==> src/rtl/mwadd_pkg.sv <==
// Shared definitions for the multi-word sequential adder.
package mwadd_pkg;

    localparam int SLICE_W = 16;

    typedef enum logic [1:0] {
        IDLE = 2'd0,
        RUN  = 2'd1,
        DONE = 2'd2
    } mwadd_state_e;

endpackage

==> src/rtl/parallel_adder_16bit.sv <==
// 16-bit combinational slice adder with carry in and carry out.
module parallel_adder_16bit (
    input  logic [15:0] a,
    input  logic [15:0] b,
    input  logic        cin,
    output logic [15:0] sum,
    output logic        cout
);

    logic [16:0] w_full;

    // Widen by one bit so the carry-out falls out of the add.
    assign w_full = {1'b0, a} + {1'b0, b} + {16'b0, cin};
    assign sum    = w_full[15:0];
    assign cout   = w_full[16];

endmodule

==> src/rtl/multiword_add_seq.sv <==
// Multi-word sequential adder: adds two WORDS*16-bit operands one 16-bit
// slice per cycle through a single parallel_adder_16bit, LSB slice first.
// Optional feature macro: MWADD_OVF_EN adds the signed-overflow output ovf.
//
// state | meaning
// ------+-------------------------------------------------------------
// IDLE  | waiting for an operand bundle, in_ready high
// RUN   | one slice added per cycle, carry chained through r_carry
// DONE  | result held on sum/cout with out_valid until out_ready
module multiword_add_seq
    import mwadd_pkg::*;
#(
    parameter int WORDS = 4
) (
    input  logic                       clk,
    input  logic                       rst,
    input  logic                       in_valid,
    output logic                       in_ready,
    input  logic [WORDS*SLICE_W-1:0]   a,
    input  logic [WORDS*SLICE_W-1:0]   b,
    input  logic                       cin,
    output logic                       out_valid,
    input  logic                       out_ready,
    output logic [WORDS*SLICE_W-1:0]   sum,
    output logic                       cout,
`ifdef MWADD_OVF_EN
    output logic                       ovf,
`endif
    output logic                       busy
);

    localparam int W     = WORDS * SLICE_W;
    localparam int IDX_W = $clog2(WORDS) + 1;
    localparam logic [IDX_W-1:0] LAST_IDX = IDX_W'(WORDS - 1);

    mwadd_state_e       r_state;
    mwadd_state_e       w_state_next;
    logic [IDX_W-1:0]   r_idx;
    logic [W-1:0]       r_a;
    logic [W-1:0]       r_b;
    logic [W-1:0]       r_sum;
    logic               r_carry;
    logic               r_cout;
    logic [SLICE_W-1:0] w_a_slice;
    logic [SLICE_W-1:0] w_b_slice;
    logic [SLICE_W-1:0] w_slice_sum;
    logic               w_slice_cout;
    logic               w_accept;
    logic               w_last;
`ifdef MWADD_OVF_EN
    logic               r_ovf;
    logic               w_msb_cin;
`endif

    // in_ready is masked during reset so nothing reads as ready until rst drops.
    assign in_ready  = (r_state == IDLE) && !rst;
    assign w_accept  = in_valid && in_ready;
    assign w_last    = (r_idx == LAST_IDX);
    assign out_valid = (r_state == DONE);
    assign busy      = (r_state != IDLE);
    assign sum       = r_sum;
    assign cout      = r_cout;

    assign w_a_slice = r_a[r_idx*SLICE_W +: SLICE_W];
    assign w_b_slice = r_b[r_idx*SLICE_W +: SLICE_W];

    parallel_adder_16bit u_slice_adder (
        .a    (w_a_slice),
        .b    (w_b_slice),
        .cin  (r_carry),
        .sum  (w_slice_sum),
        .cout (w_slice_cout)
    );

`ifdef MWADD_OVF_EN
    // Carry into bit 15 recovered from the slice's own operands and result.
    assign w_msb_cin = w_a_slice[SLICE_W-1] ^ w_b_slice[SLICE_W-1] ^ w_slice_sum[SLICE_W-1];
    assign ovf       = r_ovf;
`endif

    // State register.
    always_ff @(posedge clk) begin
        if (rst) r_state <= IDLE;
        else     r_state <= w_state_next;
    end

    // Next-state decode.
    always_comb begin
        w_state_next = r_state;
        unique case (r_state)
            IDLE:    if (w_accept)  w_state_next = RUN;
            RUN:     if (w_last)    w_state_next = DONE;
            DONE:    if (out_ready) w_state_next = IDLE;
            default:                w_state_next = IDLE;
        endcase
    end

    // Operand capture, slice-by-slice accumulation and final carry registration.
    always_ff @(posedge clk) begin
        if (rst) begin
            r_idx   <= '0;
            r_a     <= '0;
            r_b     <= '0;
            r_sum   <= '0;
            r_carry <= 1'b0;
            r_cout  <= 1'b0;
`ifdef MWADD_OVF_EN
            r_ovf   <= 1'b0;
`endif
        end else begin
            unique case (r_state)
                IDLE: begin
                    if (w_accept) begin
                        r_a     <= a;
                        r_b     <= b;
                        r_carry <= cin;
                        r_idx   <= '0;
                    end
                end
                RUN: begin
                    r_sum[r_idx*SLICE_W +: SLICE_W] <= w_slice_sum;
                    r_carry <= w_slice_cout;
                    r_idx   <= r_idx + 1'b1;
                    if (w_last) begin
                        r_cout <= w_slice_cout;
`ifdef MWADD_OVF_EN
                        r_ovf  <= w_msb_cin ^ w_slice_cout;
`endif
                    end
                end
                default: begin
                end
            endcase
        end
    end

endmodule
==> config.mk <==
export PLATFORM = asap7
export DESIGN_NAME = multiword_add_seq
export DESIGN_NICKNAME = d
export VERILOG_FILES = /design/src/rtl/mwadd_pkg.sv /design/src/rtl/parallel_adder_16bit.sv /design/src/rtl/multiword_add_seq.sv
export SDC_FILE = /design/constraint.sdc
export NUM_CORES = 1
export LEC_CHECK = 0
export ABC_AREA = 1
export CORE_UTILIZATION = 60
export CORNER = BC
export CTS_CLUSTER_DIAMETER = 40
export CTS_CLUSTER_SIZE = 8
export DETAILED_ROUTE_END_ITERATION = 6
export DONT_BUFFER_PORTS = 1
export PLACE_DENSITY = 0.78
export SYNTH_ARGS = -nofsm -noshare
export SYNTH_HDL_FRONTEND = slang
export SYNTH_HIERARCHICAL = 1
export SYNTH_MINIMUM_KEEP_SIZE = 0
export SYNTH_SLANG_ARGS = --single-unit
==> constraint.sdc <==
# times in ps, capacitances in fF
create_clock -name clk -period 570 [get_ports clk]
set_input_delay 28.5 -clock clk [delete_from_list [all_inputs] [get_ports clk]]
set_output_delay 28.5 -clock clk [all_outputs]
set_load 1 [all_outputs]
==> results of run 1 <==
-- cell families after synthesis --
logic type      synth area share
compound gates             0.253
buf+inv                    0.102
fa+ha+maj                0.00240
xor+xnor                  0.0332
simple gates               0.268
flops                      0.342
-- layer usage --
| metal | vias to the layer above | track usage |
|---|---|---|
| M5 | 0 | 0.0294 |
| M2 | 7425 | 0.286 |
| M3 | 1036 | 0.258 |
| M4 | 181 | 0.0357 |
| M1 | 5313 | - |
| M6 | 0 | 0 |
| M7 | - | 0 |
-- worst reg2reg max path, stage by stage (launching register included) --
cell	delay (ps)
DFFHQNx1_ASAP7_75t_R	51
INVx1_ASAP7_75t_R	18
NAND2x1_ASAP7_75t_R	22
INVx1_ASAP7_75t_R	43
BUFx3_ASAP7_75t_R	45
AOI22x1_ASAP7_75t_R	55
AOI21x1_ASAP7_75t_R	22
FAx1_ASAP7_75t_R	32
INVx1_ASAP7_75t_R	21
NAND2x1_ASAP7_75t_R	15
AOI21x1_ASAP7_75t_R	13
NAND3x1_ASAP7_75t_R	13
NAND2x1_ASAP7_75t_R	12
AO21x2_ASAP7_75t_R	23
NAND3x1_ASAP7_75t_R	13
NAND2x1_ASAP7_75t_R	8
BUFx2_ASAP7_75t_R	15
OAI21x1_ASAP7_75t_R	6
AOI21x1_ASAP7_75t_R	9
BUFx2_ASAP7_75t_R	19
-- final cells by class --
| type | count | share of cell area |
|---|---|---|
| clock buffer | 19 | 0.0181 |
| inverter | 225 | 0.0483 |
| clock inverter | 13 | 0.0121 |
| tap | 124 | 0.0171 |
| timing repair buffer | 527 | 0.183 |
| multi-input combinational | 892 | 0.447 |
| sequential | 199 | 0.274 |
-- power by group through the flow --
stage	Clock [mW]	Sequential, mW	Combinational (mW)
4_1_cts	0.443	0.580	0.360
5_1_grt	0.460	0.581	0.417
3_3_place_gp	0	0.597	0.301
6_report	0.447	0.580	0.404
3_5_place_dp	0	0.597	0.303
2_1_floorplan	0	0.595	0.283
-- layout by cell type, fill, tap and decap left out, drive strengths merged --
master	netlist	layout
BUF	84	546
INV	225	233
NOR2	207	207
DFFHQN	199	199
NAND2	182	182
AO21	143	143
OAI21	94	94
AOI21	83	83
AOI22	65	65
NAND3	40	40
AND2	36	36
XOR2	23	23
XNOR2	12	12
CKINVDC	0	5
OA21	3	3
FA	2	2
NOR3	2	2
-- stage by stage --
stage	setup WS, ps	hold WS, ps	area (um2)
floorplan	189	32.1	170
global placement	161	29.4	167
detailed placement	152	29.9	167
CTS	126	-15.6	195
global route	101	-0.826	211
finish	113	4.17	211
-- path summary, 6_finish.rpt --
path,end,slack [ps],cells after the start
max reg2reg,r_carry,113,19
min,r_carry,4,5
max,r_carry,113,19
min reg2reg,sum[36],46,3
-- state kept, by name, summed over array words and instances, names as in the netlist --
name / count
r_idx: 3
r_a: 64
cout: 1
sum: 64
r_b: 64
r_state: 2
r_carry: 1
==> load_flow_metrics.sql, run 1 <==
INSERT INTO impl_metrics (metric_group, metric, value, unit) VALUES
('run_status', 'status', 'finished, final reports clean', ''),
('sta', 'fmaxAchievable', '2190', 'MHz'),
('die', 'fp-row-count', '62', ''),
('sta', 'timing.final.max_slew_violations', '0', ''),
('setup_path', 'startpoint', 'r_idx[1]', ''),
('synth', 'post-synth-top-area-cell', 'DFFHQNx1_ASAP7_75t_R', ''),
('power_and_ir_drop', 'p_seq_frac', '0.406', ''),
('final_layout', 'fill_cell_count', '1183', ''),
('synth', 'ys_top_cells_by_area', 'DFFHQNx1_ASAP7_75t_R (34%), NOR2x1_ASAP7_75t_R (10%), NAND2x1_ASAP7_75t_R (8.6%), AO21x1_ASAP7_75t_R (7.3%), OAI21x1_ASAP7_75t_R (6.5%)', ''),
('route', 'route.m4.wl', '468', 'um'),
('clock_network', 'cts_num_sinks', '199', ''),
('synth', 'synthesis.nets', '1535', ''),
('final_layout', 'drive_gt1_frac', '0.356', ''),
('die', 'ios', '201', ''),
('job', 'max_cap_viol_count', '0', ''),
('global_routing', 'vias_in_the_first_global_route', '11565', ''),
('global_routing', 'grtUsageTotal', '0.125', ''),
('global_routing', 'global_route.overflow_total', '0', ''),
('synth', 'synth-main-ff-cell', 'DFFHQNx1_ASAP7_75t_R', ''),
('final_layout', 'inserted_diodes', '0', ''),
('synth', 'yosys.area.top_type_share', '0.342', ''),
('synth', 'synth_seq_area_share', '0.342', ''),
('sta', 'slew_at_the_pin_closest_to_its_max_slew_limit', '261', 'ps'),
('die', 'fp.dieW', '18.8', 'um'),
('die', 'core_area', '281', 'um2'),
('power_and_ir_drop', 'total_leakage_power', '134', 'nW'),
('power_and_ir_drop', 'switching_power', '0.480', 'mW'),
('setup_path', 'crit_required', '631', 'ps'),
('clock_network', 'cts_hold_repair.buffers', '298', ''),
('placed_design', 'routabilityCongestion', '0.583', ''),
('final_layout', 'postLayoutCoreUtil', '0.752', ''),
('die', 'floorplan.initialDensity', '0.604', ''),
('final_layout', 'final_cells', '1999', ''),
('setup_path', 'cp-end-kind', 'flop', ''),
('setup_path', 'worstPathCellList', 'INVx1 -> NAND2x1 -> INVx1 -> BUFx3 -> AOI22x1 -> AOI21x1 -> FAx1 -> INVx1 -> NAND2x1 -> AOI21x1 -> NAND3x1 -> NAND2x1 -> AO21x2 -> NAND3x1 -> NAND2x1 -> BUFx2 -> OAI21x1 -> AOI21x1 -> BUFx2', ''),
('clock_network', 'post_cts_resized', '0', ''),
('final_layout', 'multi_input_area', '94.5', 'um2'),
('clock_network', 'cts-buffers-inserted', '17', ''),
('route', 'finalWirelength', '4380', 'um'),
('setup_path', 'cp_slowest_cell', 'DFFHQNx1_ASAP7_75t_R', ''),
('route', 'via_per_inst', '6.98', ''),
('placed_design', 'place.port_buffers', '0', ''),
('synth', 'synthArstFlopShare', '0', ''),
('route', 'final_antenna_net_count', '0', ''),
('sta', 'setup-tns-final', '0', 'ps'),
('min_path', 'timing.hold.worst.start', 'in_valid', ''),
('sta', 'post-route-min-period', '457', 'ps'),
('power_and_ir_drop', 'sw_frac_of_total', '0.335', ''),
('route', 'drt_first_pass_iters', '4', ''),
('clock_network', 'postCtsSetupBuffers', '0', ''),
('synth', 'ranking_of_synthesized_cells_by_instance_count', 'INVx1_ASAP7_75t_R (214), NOR2x1_ASAP7_75t_R (200), DFFHQNx1_ASAP7_75t_R (199), NAND2x1_ASAP7_75t_R (167), AO21x1_ASAP7_75t_R (142)', ''),
('setup_path', 'cpPeakStageDelay', '51', 'ps'),
('synth', 'syn_area_per_cell', '0.121', 'um2'),
('final_layout', 'area_growth_syn_to_layout', '24.5', '%'),
('route', 'wl_per_cell', '2.19', 'um'),
('setup_path', 'crit_path_frequent_cell', 'NAND2x1_ASAP7_75t_R', ''),
('setup_path', 'critical_path.reg2reg.startpoint', 'r_idx[1]', ''),
('route', 'drt_drc_violations_left', '0', ''),
('synth', 'ys_ff_latch', '199', ''),
('route', 'route.vias.total', '13955', ''),
('synth', 'number_of_warnings_issued_by_yosys', '33', ''),
('final_layout', 'area.sequential', '58.0', 'um2'),
('sta', 'final-setup-viol-count', '0', ''),
('power_and_ir_drop', 'comb_power_share', '0.282', ''),
('placed_design', 'dp_hpwl', '2460', 'um'),
('synth', 'synth.most_common_cell', 'INVx1_ASAP7_75t_R', ''),
('route', 'drtIter0Drc', '331', ''),
('synth', 'synth_cell_type_count', '31', ''),
('power_and_ir_drop', 'p_int', '0.951', 'mW'),
('power_and_ir_drop', 'clock_power_share', '0.312', ''),
('die', 'die_area', '354', 'um2');
No activity file was read; power rests on OpenSTA's default activity.
==> inputs of run 2 (changes only) <==
--- a/config.mk
+++ b/config.mk
@@ -6,13 +6,13 @@
 export NUM_CORES = 1
 export LEC_CHECK = 0
 export ABC_AREA = 1
-export CORE_UTILIZATION = 60
+export CORE_UTILIZATION = 58
 export CORNER = BC
 export CTS_CLUSTER_DIAMETER = 40
 export CTS_CLUSTER_SIZE = 8
 export DETAILED_ROUTE_END_ITERATION = 6
 export DONT_BUFFER_PORTS = 1
-export PLACE_DENSITY = 0.78
+export PLACE_DENSITY = 0.79
 export SYNTH_ARGS = -nofsm -noshare
 export SYNTH_HDL_FRONTEND = slang
 export SYNTH_HIERARCHICAL = 1
==> constraint.sdc (replaced) <==
# times in ps, capacitances in fF
create_clock -name clk -period 405 [get_ports clk]
set_input_delay 20.25 -clock clk [delete_from_list [all_inputs] [get_ports clk]]
set_output_delay 20.25 -clock clk [all_outputs]
set_load 1 [all_outputs]
==> run 2 against run 1 <==
Net effect:
- via count increased by 1.2%
- clock-buffer cell count is the same
- clock skew fell by 2.7 ps
- routed wire length is 3.8% higher
- power is 42% higher
- die area is 3.1% higher
- global-route usage increased by 0.18 points
- critical path depth fell by 2
- sequential share of layout area shrank 0.44 points
- non-clock buffer count grew 32
- hold slack worse by 1.3 ps
- critical path type unchanged
- highest routed layer is now M7
==> load_flow_metrics.sql, run 2 (synthesis results as in run 1) <==
INSERT INTO impl_metrics (metric_group, metric, value, unit) VALUES
('die', 'floorplan.initialDensity', '0.585', ''),
('sta', 'maxSlewHeadroom', '0.253', ''),
('final_layout', 'fill_cell_count', '1233', ''),
('setup_path', 'launching_element_type_of_the_critical_path', 'flop', ''),
('setup_path', 'worstSetupPathType', 'reg2reg', ''),
('setup_path', 'timing.critical_path.fanout_max', '22', ''),
('min_path', 'timing.hold.worst.start', 'b[20]', ''),
('min_path', 'hold_path.class', 'in2reg', ''),
('sta', 'rsz0062_at_grt', 'false', ''),
('setup_path', 'crit_required', '456', 'ps'),
('global_routing', 'grtUsageTotal', '0.127', ''),
('final_layout', 'inserted_diodes', '0', ''),
('clock_network', 'cts-htree-levels', '4', ''),
('min_path', 'hold_end', 'r_b[20]', ''),
('global_routing', 'global_route.overflow_total', '0', ''),
('power_and_ir_drop', 'p_per_area', '9490', 'nW/um2'),
('final_layout', 'area.sequential', '58.0', 'um2'),
('die', 'core_area', '290', 'um2'),
('route', 'drt_first_pass_iters', '4', ''),
('placed_design', 'place.port_buffers', '0', ''),
('clock_network', 'clk_latency', '67', 'ps'),
('placed_design', 'routabilityCongestion', '0.576', ''),
('setup_path', 'cp-end-kind', 'flop', ''),
('final_layout', 'nNetsFinal', '2029', ''),
('setup_path', 'worst-r2r-setup-slack', '15', 'ps'),
('route', 'wl_per_cell', '2.24', 'um'),
('die', 'fp.dieW', '19.1', 'um'),
('sta', 'clock_skew', '6.28', 'ps'),
('global_routing', 'grt_first_pass_wirelength', '5920', 'um'),
('die', 'fp-row-count', '63', ''),
('route', 'via_per_inst', '6.94', ''),
('final_layout', 'drive_gt1_frac', '0.367', ''),
('sta', 'timing.final.max_slew_violations', '0', ''),
('final_layout', 'final_cells', '2033', ''),
('sta', 'post-route-min-period', '390', 'ps'),
('clock_network', 'clk_pin_slew', '19', 'ps'),
('route', 'route.vias.total', '14117', ''),
('min_path', 'timing.hold.worst_path_depth', '5', ''),
('die', 'die-height', '19.1', 'um'),
('clock_network', 'cts_tree', 'built', ''),
('final_layout', 'layout.cells.most_common', 'BUFx2_ASAP7_75t_R', ''),
('sta', 'post-route-period-util', '0.963', ''),
('job', 'max_cap_viol_count', '0', ''),
('clock_network', 'postCtsSetupBuffers', '0', ''),
('route', 'finalWirelength', '4540', 'um'),
('global_routing', 'grt_max_degree', '73', ''),
('sta', 'final-setup-viol-count', '0', ''),
('placed_design', 'placed_cells_incl_taps', '1461', ''),
('setup_path', 'critical_path.reg2reg.startpoint', 'r_idx[0]', ''),
('clock_network', 'cts-buffers-inserted', '17', ''),
('placed_design', 'dp_hpwl', '2550', 'um'),
('sta', 'setup-tns-final', '0', 'ps'),
('final_layout', 'area_growth_syn_to_layout', '26.5', '%'),
('clock_network', 'cts_root_buffer', 'BUFx4_ASAP7_75t_R', ''),
('power_and_ir_drop', 'total_leakage_power', '136', 'nW'),
('die', 'ios', '201', ''),
('final_layout', 'layout_common_cells', 'BUFx2_ASAP7_75t_R (540), INVx1_ASAP7_75t_R (214), NOR2x1_ASAP7_75t_R (200)', ''),
('setup_path', 'r2r-end', 'r_carry', ''),
('power_and_ir_drop', 'irDropWorstVdd', '4.46', 'mV'),
('route', 'final_antenna_net_count', '0', ''),
('route', 'drt_drc_violations_left', '0', ''),
('setup_path', 'worstPathArrival', '441', 'ps'),
('setup_path', 'reg2regPathDepth', '17', ''),
('sta', 'slew_at_the_pin_closest_to_its_max_slew_limit', '239', 'ps'),
('final_layout', 'multi_input_area', '94.5', 'um2'),
('clock_network', 'cts_num_sinks', '199', ''),
('sta', 'fmaxAchievable', '2570', 'MHz'),
('route', 'drtIter0Drc', '315', ''),
('clock_network', 'clock_tree.buffer_depth', '2', ''),
('die', 'die_area', '365', 'um2'),
('run_status', 'status', 'finished, final reports clean', ''),
('global_routing', 'vias_in_the_first_global_route', '11693', ''),
('sta', 'timing.final.hold_violations', '0', '');
## run 2: power by group
group	leakage, nW	switching, mW	internal (mW)	total (mW)
Sequential	32.4	0.0180	0.800	0.818
Combinational	98.8	0.332	0.246	0.578
Clock	5.13	0.330	0.313	0.643
## run 2: worst max-delay path: stages (launching register included)
cell and delay, ps:
DFFHQNx1_ASAP7_75t_R 58, INVx3_ASAP7_75t_R 10, NAND2x1_ASAP7_75t_R 18, INVx1_ASAP7_75t_R 22
BUFx3_ASAP7_75t_R 39, AOI22x1_ASAP7_75t_R 28, AOI21x1_ASAP7_75t_R 20, XOR2x2_ASAP7_75t_R 41
NAND2x2_ASAP7_75t_R 12, NOR2x1_ASAP7_75t_R 15, NAND3x1_ASAP7_75t_R 10, NAND2x1_ASAP7_75t_R 16
AO21x2_ASAP7_75t_R 20, NAND3x1_ASAP7_75t_R 9, NAND2x1_ASAP7_75t_R 9, BUFx2_ASAP7_75t_R 14
OAI21x1_ASAP7_75t_R 8, AOI21x1_ASAP7_75t_R 11
## run 2: layer usage
layer / vias to the layer above / GRT usage / routed length (um)
M1: 5376 / - / -
M3: 1051 / 0.263 / 2380
M2: 7520 / 0.286 / 1500
M6: 2 / 0 / 0
M5: 2 / 0.0290 / 176
M7: - / 0 / 4
M4: 166 / 0.0393 / 479
## run 2: final cells by class
| cell class | instances | share of cell area |
|---|---|---|
| inverters | 225 | 0.0475 |
| repair buffers | 559 | 0.193 |
| flip-flops and latches | 199 | 0.270 |
| multi-input cells | 892 | 0.440 |
| clock inverters | 13 | 0.0140 |
| clock buffers | 19 | 0.0188 |
| well taps | 126 | 0.0171 |
## run 2: worst max-delay path by stage
stage | from | endpoint | slack [ps]
floorplan | r_idx[1] | r_carry | 24
global placement | r_idx[1] | r_carry | 43
detailed placement | r_idx[1] | r_carry | 37
CTS | r_idx[1] | r_carry | 25
global route | r_idx[0] | r_carry | 7
finish | r_idx[0] | r_carry | 15
## run 2: through the flow
stage | utilization | hold slack [ps] | total power [mW] | cell area, um2 | setup slack, ps
CTS | 0.680 | -23.3 | 1.97 | 197 | 25.3
floorplan | - | 23.8 | 1.24 | 170 | 23.8
global route | 0.740 | -0.585 | 2.08 | 215 | 7.34
finish | 0.740 | 2.90 | 2.04 | 215 | 15.2
global placement | 0.580 | 21.6 | 1.27 | 168 | 43.1
detailed placement | 0.580 | 21.6 | 1.27 | 168 | 36.9
## run 2: what timing repair did
| action | in CTS | in global routing |
|---|---|---|
| hold buffers | 299 | 241 |
| resized for setup | 0 | 0 |
| hold endpoints to repair | 165 | 118 |
==> inputs of run 3 (changes only) <==
--- a/config.mk
+++ b/config.mk
@@ -5,14 +5,13 @@
 export SDC_FILE = /design/constraint.sdc
 export NUM_CORES = 1
 export LEC_CHECK = 0
-export ABC_AREA = 1
-export CORE_UTILIZATION = 58
+export ABC_AREA = 0
+export CORE_UTILIZATION = 45
 export CORNER = BC
 export CTS_CLUSTER_DIAMETER = 40
 export CTS_CLUSTER_SIZE = 8
 export DETAILED_ROUTE_END_ITERATION = 6
 export DONT_BUFFER_PORTS = 1
-export PLACE_DENSITY = 0.79
 export SYNTH_ARGS = -nofsm -noshare
 export SYNTH_HDL_FRONTEND = slang
 export SYNTH_HIERARCHICAL = 1
==> run 3 against run 2 <==
Net effect:
- the run now ends with hold timing unresolved
- global-route usage is 2.5 points lower
- first-iteration DRC count is 19% higher
- sequential power is 4.5% higher
- sequential share of layout area is 3.5 points higher
- die area is 10% higher
- clock skew is 0.35 ps lower
- worst setup slack better by 18 ps
- non-clock buffer count is 9 higher
- critical endpoint unchanged
- largest power group unchanged
==> load_flow_metrics.sql, run 3 <==
INSERT INTO impl_metrics (metric_group, metric, value, unit) VALUES
('route', 'final_antenna_net_count', '0', ''),
('global_routing', 'vias_in_the_first_global_route', '10077', ''),
('final_layout', 'inserted_diodes', '0', ''),
('synth', 'synthesis.area', '147', 'um2'),
('power_and_ir_drop', 'total_leakage_power', '120', 'nW'),
('die', 'floorplan.initialDensity', '0.458', ''),
('synth', 'yosys.area.top_type_share', '0.396', ''),
('route', 'drt_drc_violations_left', '0', ''),
('sta', 'fmaxAchievable', '2690', 'MHz'),
('power_and_ir_drop', 'p_int', '1.54', 'mW'),
('setup_path', 'launching_element_type_of_the_critical_path', 'flop', ''),
('die', 'die_area', '402', 'um2'),
('synth', 'synth_cells', '1157', ''),
('synth', 'synthArstFlopShare', '0', ''),
('power_and_ir_drop', 'irDropWorstVdd', '4.86', 'mV'),
('power_and_ir_drop', 'p_per_area', '11400', 'nW/um2'),
('setup_path', 'cpPeakStageDelay', '64', 'ps'),
('die', 'fp.dieW', '20.0', 'um'),
('synth', 'syn_area_per_cell', '0.127', 'um2'),
('final_layout', 'layout.cells.most_common', 'BUFx2_ASAP7_75t_R', ''),
('sta', 'timing.final.hold_violations', '3', ''),
('placed_design', 'place.port_buffers', '0', ''),
('setup_path', 'worstSetupPathType', 'reg2reg', ''),
('route', 'wl_per_cell', '2.13', 'um'),
('synth', 'synth_seq_area_share', '0.396', ''),
('route', 'route.vias.total', '12266', ''),
('synth', 'synth-main-ff-cell', 'DFFHQNx1_ASAP7_75t_R', ''),
('synth', 'main_combinational_cell_family_by_area_after_synthesis', 'compound AO/OA/AOI/OAI gates', ''),
('clock_network', 'post_cts_resized', '0', ''),
('min_path', 'hold_path.class', 'in2reg', ''),
('sta', 'timing.final.max_slew_violations', '0', ''),
('final_layout', 'nNetsFinal', '1785', ''),
('sta', 'post-route-period-util', '0.917', ''),
('route', 'drtIter0Drc', '376', ''),
('final_layout', 'area_growth_syn_to_layout', '29.9', '%'),
('synth', 'synth.most_common_cell', 'DFFHQNx1_ASAP7_75t_R', ''),
('setup_path', 'path_delay_family', 'compound AO/OA/AOI/OAI gates', ''),
('placed_design', 'placement.cell_area', '145', 'um2'),
('synth', 'post-synth-top-area-cell', 'DFFHQNx1_ASAP7_75t_R', ''),
('sta', 'final-setup-viol-count', '0', ''),
('synth', 'ys_ff_latch', '199', ''),
('clock_network', 'cts-buffers-inserted', '17', ''),
('min_path', 'timing.hold.worst.start', 'a[1]', ''),
('synth', 'number_of_warnings_issued_by_yosys', '33', ''),
('setup_path', 'cp_slowest_cell', 'DFFHQNx3_ASAP7_75t_R', ''),
('run_status', 'status', 'finished with violations', ''),
('global_routing', 'global_route.overflow_total', '0', ''),
('clock_network', 'clk_pin_slew', '15', 'ps'),
('power_and_ir_drop', 'total_power', '2.17', 'mW'),
('clock_network', 'cts-htree-levels', '4', ''),
('sta', 'clock_skew', '5.93', 'ps'),
('synth', 'synth_compound_area_frac', '0.285', ''),
('setup_path', 'critPathBufInv', '3', ''),
('setup_path', 'timing.critical_path.fanout_max', '40', ''),
('setup_path', 'worstPathCellList', 'BUFx6f -> NAND2x1 -> OA211x2 -> OA21x2 -> FAx1 -> INVx1 -> MAJx2 -> MAJx2 -> AO21x1 -> AO21x1 -> AO21x1 -> OA21x2 -> OA211x2 -> BUFx2', ''),
('die', 'core_area', '320', 'um2'),
('route', 'finalWirelength', '3820', 'um'),
('job', 'max_cap_viol_count', '0', ''),
('die', 'ios', '201', ''),
('setup_path', 'worstPathArrival', '433', 'ps'),
('sta', 'finalHoldWorstSlack', '-17.5', 'ps'),
('sta', 'rsz0062_at_grt', 'false', ''),
('power_and_ir_drop', 'comb_power_share', '0.304', ''),
('synth', 'synthesis.nets', '1292', ''),
('final_layout', 'drive_gt1_frac', '0.510', ''),
('sta', 'slew_at_the_pin_closest_to_its_max_slew_limit', '181', 'ps'),
('global_routing', 'grt_max_degree', '134', ''),
('final_layout', 'final_design_area_no_fill', '191', 'um2'),
('placed_design', 'dp_hpwl', '2300', 'um'),
('die', 'die-height', '20.0', 'um'),
('synth', 'synthAdderAreaFrac', '0.0171', ''),
('route', 'drt_first_pass_iters', '4', ''),
('route', 'via_per_inst', '6.84', ''),
('synth', 'ranking_of_synthesized_cells_by_instance_count', 'DFFHQNx1_ASAP7_75t_R (199), INVx1_ASAP7_75t_R (140), OAI21x1_ASAP7_75t_R (114), OA21x2_ASAP7_75t_R (98), AO21x1_ASAP7_75t_R (92)', ''),
('synth', 'xor_and_xnor_fraction_of_the_mapped_netlist_area', '0.0307', ''),
('power_and_ir_drop', 'clock_power_share', '0.302', ''),
('clock_network', 'postCtsSetupBuffers', '0', ''),
('clock_network', 'clk_latency', '67', 'ps'),
('clock_network', 'clock_tree.buffer_depth', '2', ''),
('power_and_ir_drop', 'p_seq_frac', '0.394', ''),
('placed_design', 'routabilityCongestion', '0.562', ''),
('run_status', 'failed_checks', 'hold timing', ''),
('die', 'fp-row-count', '66', ''),
('setup_path', 'cp-end-kind', 'flop', ''),
('setup_path', 'crit_required', '467', 'ps'),
('synth', 'ys_top_cells_by_area', 'DFFHQNx1_ASAP7_75t_R (40%), OAI21x1_ASAP7_75t_R (9.1%), OA21x2_ASAP7_75t_R (6.8%), OA211x2_ASAP7_75t_R (5.6%), AO21x1_ASAP7_75t_R (5.5%)', ''),
('setup_path', 'crit_path_frequent_cell', 'AO21x1_ASAP7_75t_R', ''),
('global_routing', 'grt_first_pass_wirelength', '5260', 'um'),
('synth', 'synth_cell_type_count', '35', ''),
('final_layout', 'layout_common_cells', 'BUFx2_ASAP7_75t_R (552), DFFHQNx1_ASAP7_75t_R (198), INVx1_ASAP7_75t_R (139)', ''),
('global_routing', 'grtUsageTotal', '0.102', ''),
('clock_network', 'cts_num_sinks', '199', ''),
('setup_path', 'startpoint', 'r_idx[0]', ''),
('sta', 'maxSlewHeadroom', '0.435', ''),
('synth', 'yosys.area_share.simple', '0.174', ''),
('power_and_ir_drop', 'switching_power', '0.633', 'mW'),
('clock_network', 'cts_tree', 'built', ''),
('sta', 'setup-tns-final', '0', 'ps'),
('setup_path', 'critical_path.reg2reg.startpoint', 'r_idx[0]', ''),
('sta', 'post-route-min-period', '371', 'ps'),
('power_and_ir_drop', 'sw_frac_of_total', '0.292', ''),
('clock_network', 'cts_root_buffer', 'BUFx4_ASAP7_75t_R', '');
run 3: changes by cell type after synthesis, moves of 56 or more:
cell,delta
NOR2x1_ASAP7_75t_R,-164
OA21x2_ASAP7_75t_R,+95
NAND2x1_ASAP7_75t_R,-84
AOI21x1_ASAP7_75t_R,-80
AND3x1_ASAP7_75t_R,+76
INVx1_ASAP7_75t_R,-74
OA211x2_ASAP7_75t_R,+70
AOI22x1_ASAP7_75t_R,-65
OR3x1_ASAP7_75t_R,+56
run 3: stage by stage:
stage,util,setup WS [ps],instances
4_1_cts,0.526,35.8,1494
3_3_place_gp,0.451,40.4,1213
5_1_grt,0.595,16.8,1794
3_5_place_dp,0.451,35.7,1213
2_1_floorplan,-,12.5,1157
6_report,0.595,33.5,1794
run 3: layout make-up:
class                   count  area, um2
fillers                  1575        130
multi-input cells         723       74.4
flip-flops and latches    199       58.1
repair buffers            568       42.2
inverters                 141       6.20
clock buffers              25       5.13
well taps                 132       3.85
clock inverters             6      0.598
run 3: power by group through the flow:
| stage | sequential [mW] | combinational, mW | clock, mW |
|---|---|---|---|
| floorplan | 0.871 | 0.479 | 0 |
| global placement | 0.879 | 0.501 | 0 |
| detailed placement | 0.879 | 0.504 | 0 |
| CTS | 0.856 | 0.577 | 0.657 |
| global route | 0.858 | 0.687 | 0.678 |
| finish | 0.855 | 0.660 | 0.654 |
run 3: tightest hold or removal path, cell delays in order:
cell and delay (ps):
BUFx2_ASAP7_75t_R 11, OA21x2_ASAP7_75t_R 16, BUFx2_ASAP7_75t_R 12
run 3: path summary, 6_finish.rpt:
kind	to	slack [ps]	cells past startpoint
max	r_carry	34	14
min	r_a[1]	-17	3
max reg2reg	r_carry	34	14
min reg2reg	sum[4]	43	2
run 3: routing by layer:
layer | GRT usage | routed length (um) | share of wire | vias up
M7 | 0 | 0 | 0 | -
M6 | 0 | 1 | 0.00026 | 0
M5 | 0.0292 | 141 | 0.037 | 2
M4 | 0.0312 | 282 | 0.074 | 132
M3 | 0.195 | 1870 | 0.49 | 725
M2 | 0.245 | 1520 | 0.40 | 6537
M1 | - | - | - | 4870
run 3: kinds of logic (layout without fill, tap and decap cells):
group | after synthesis | after routing
and+or+nand+nor | 289 | 289
adders and majority gates | 18 | 18
buffers and inverters | 235 | 740
DFF | 199 | 199
xor gates and xnor gates | 28 | 28
AOI/OAI and AO/OA | 388 | 388
run 3: timing repair:
item | in CTS | in global routing
endpoints found under the setup margin | 0 | 0
hold buffers | 250 | 300
hold endpoints to repair | 196 | 196
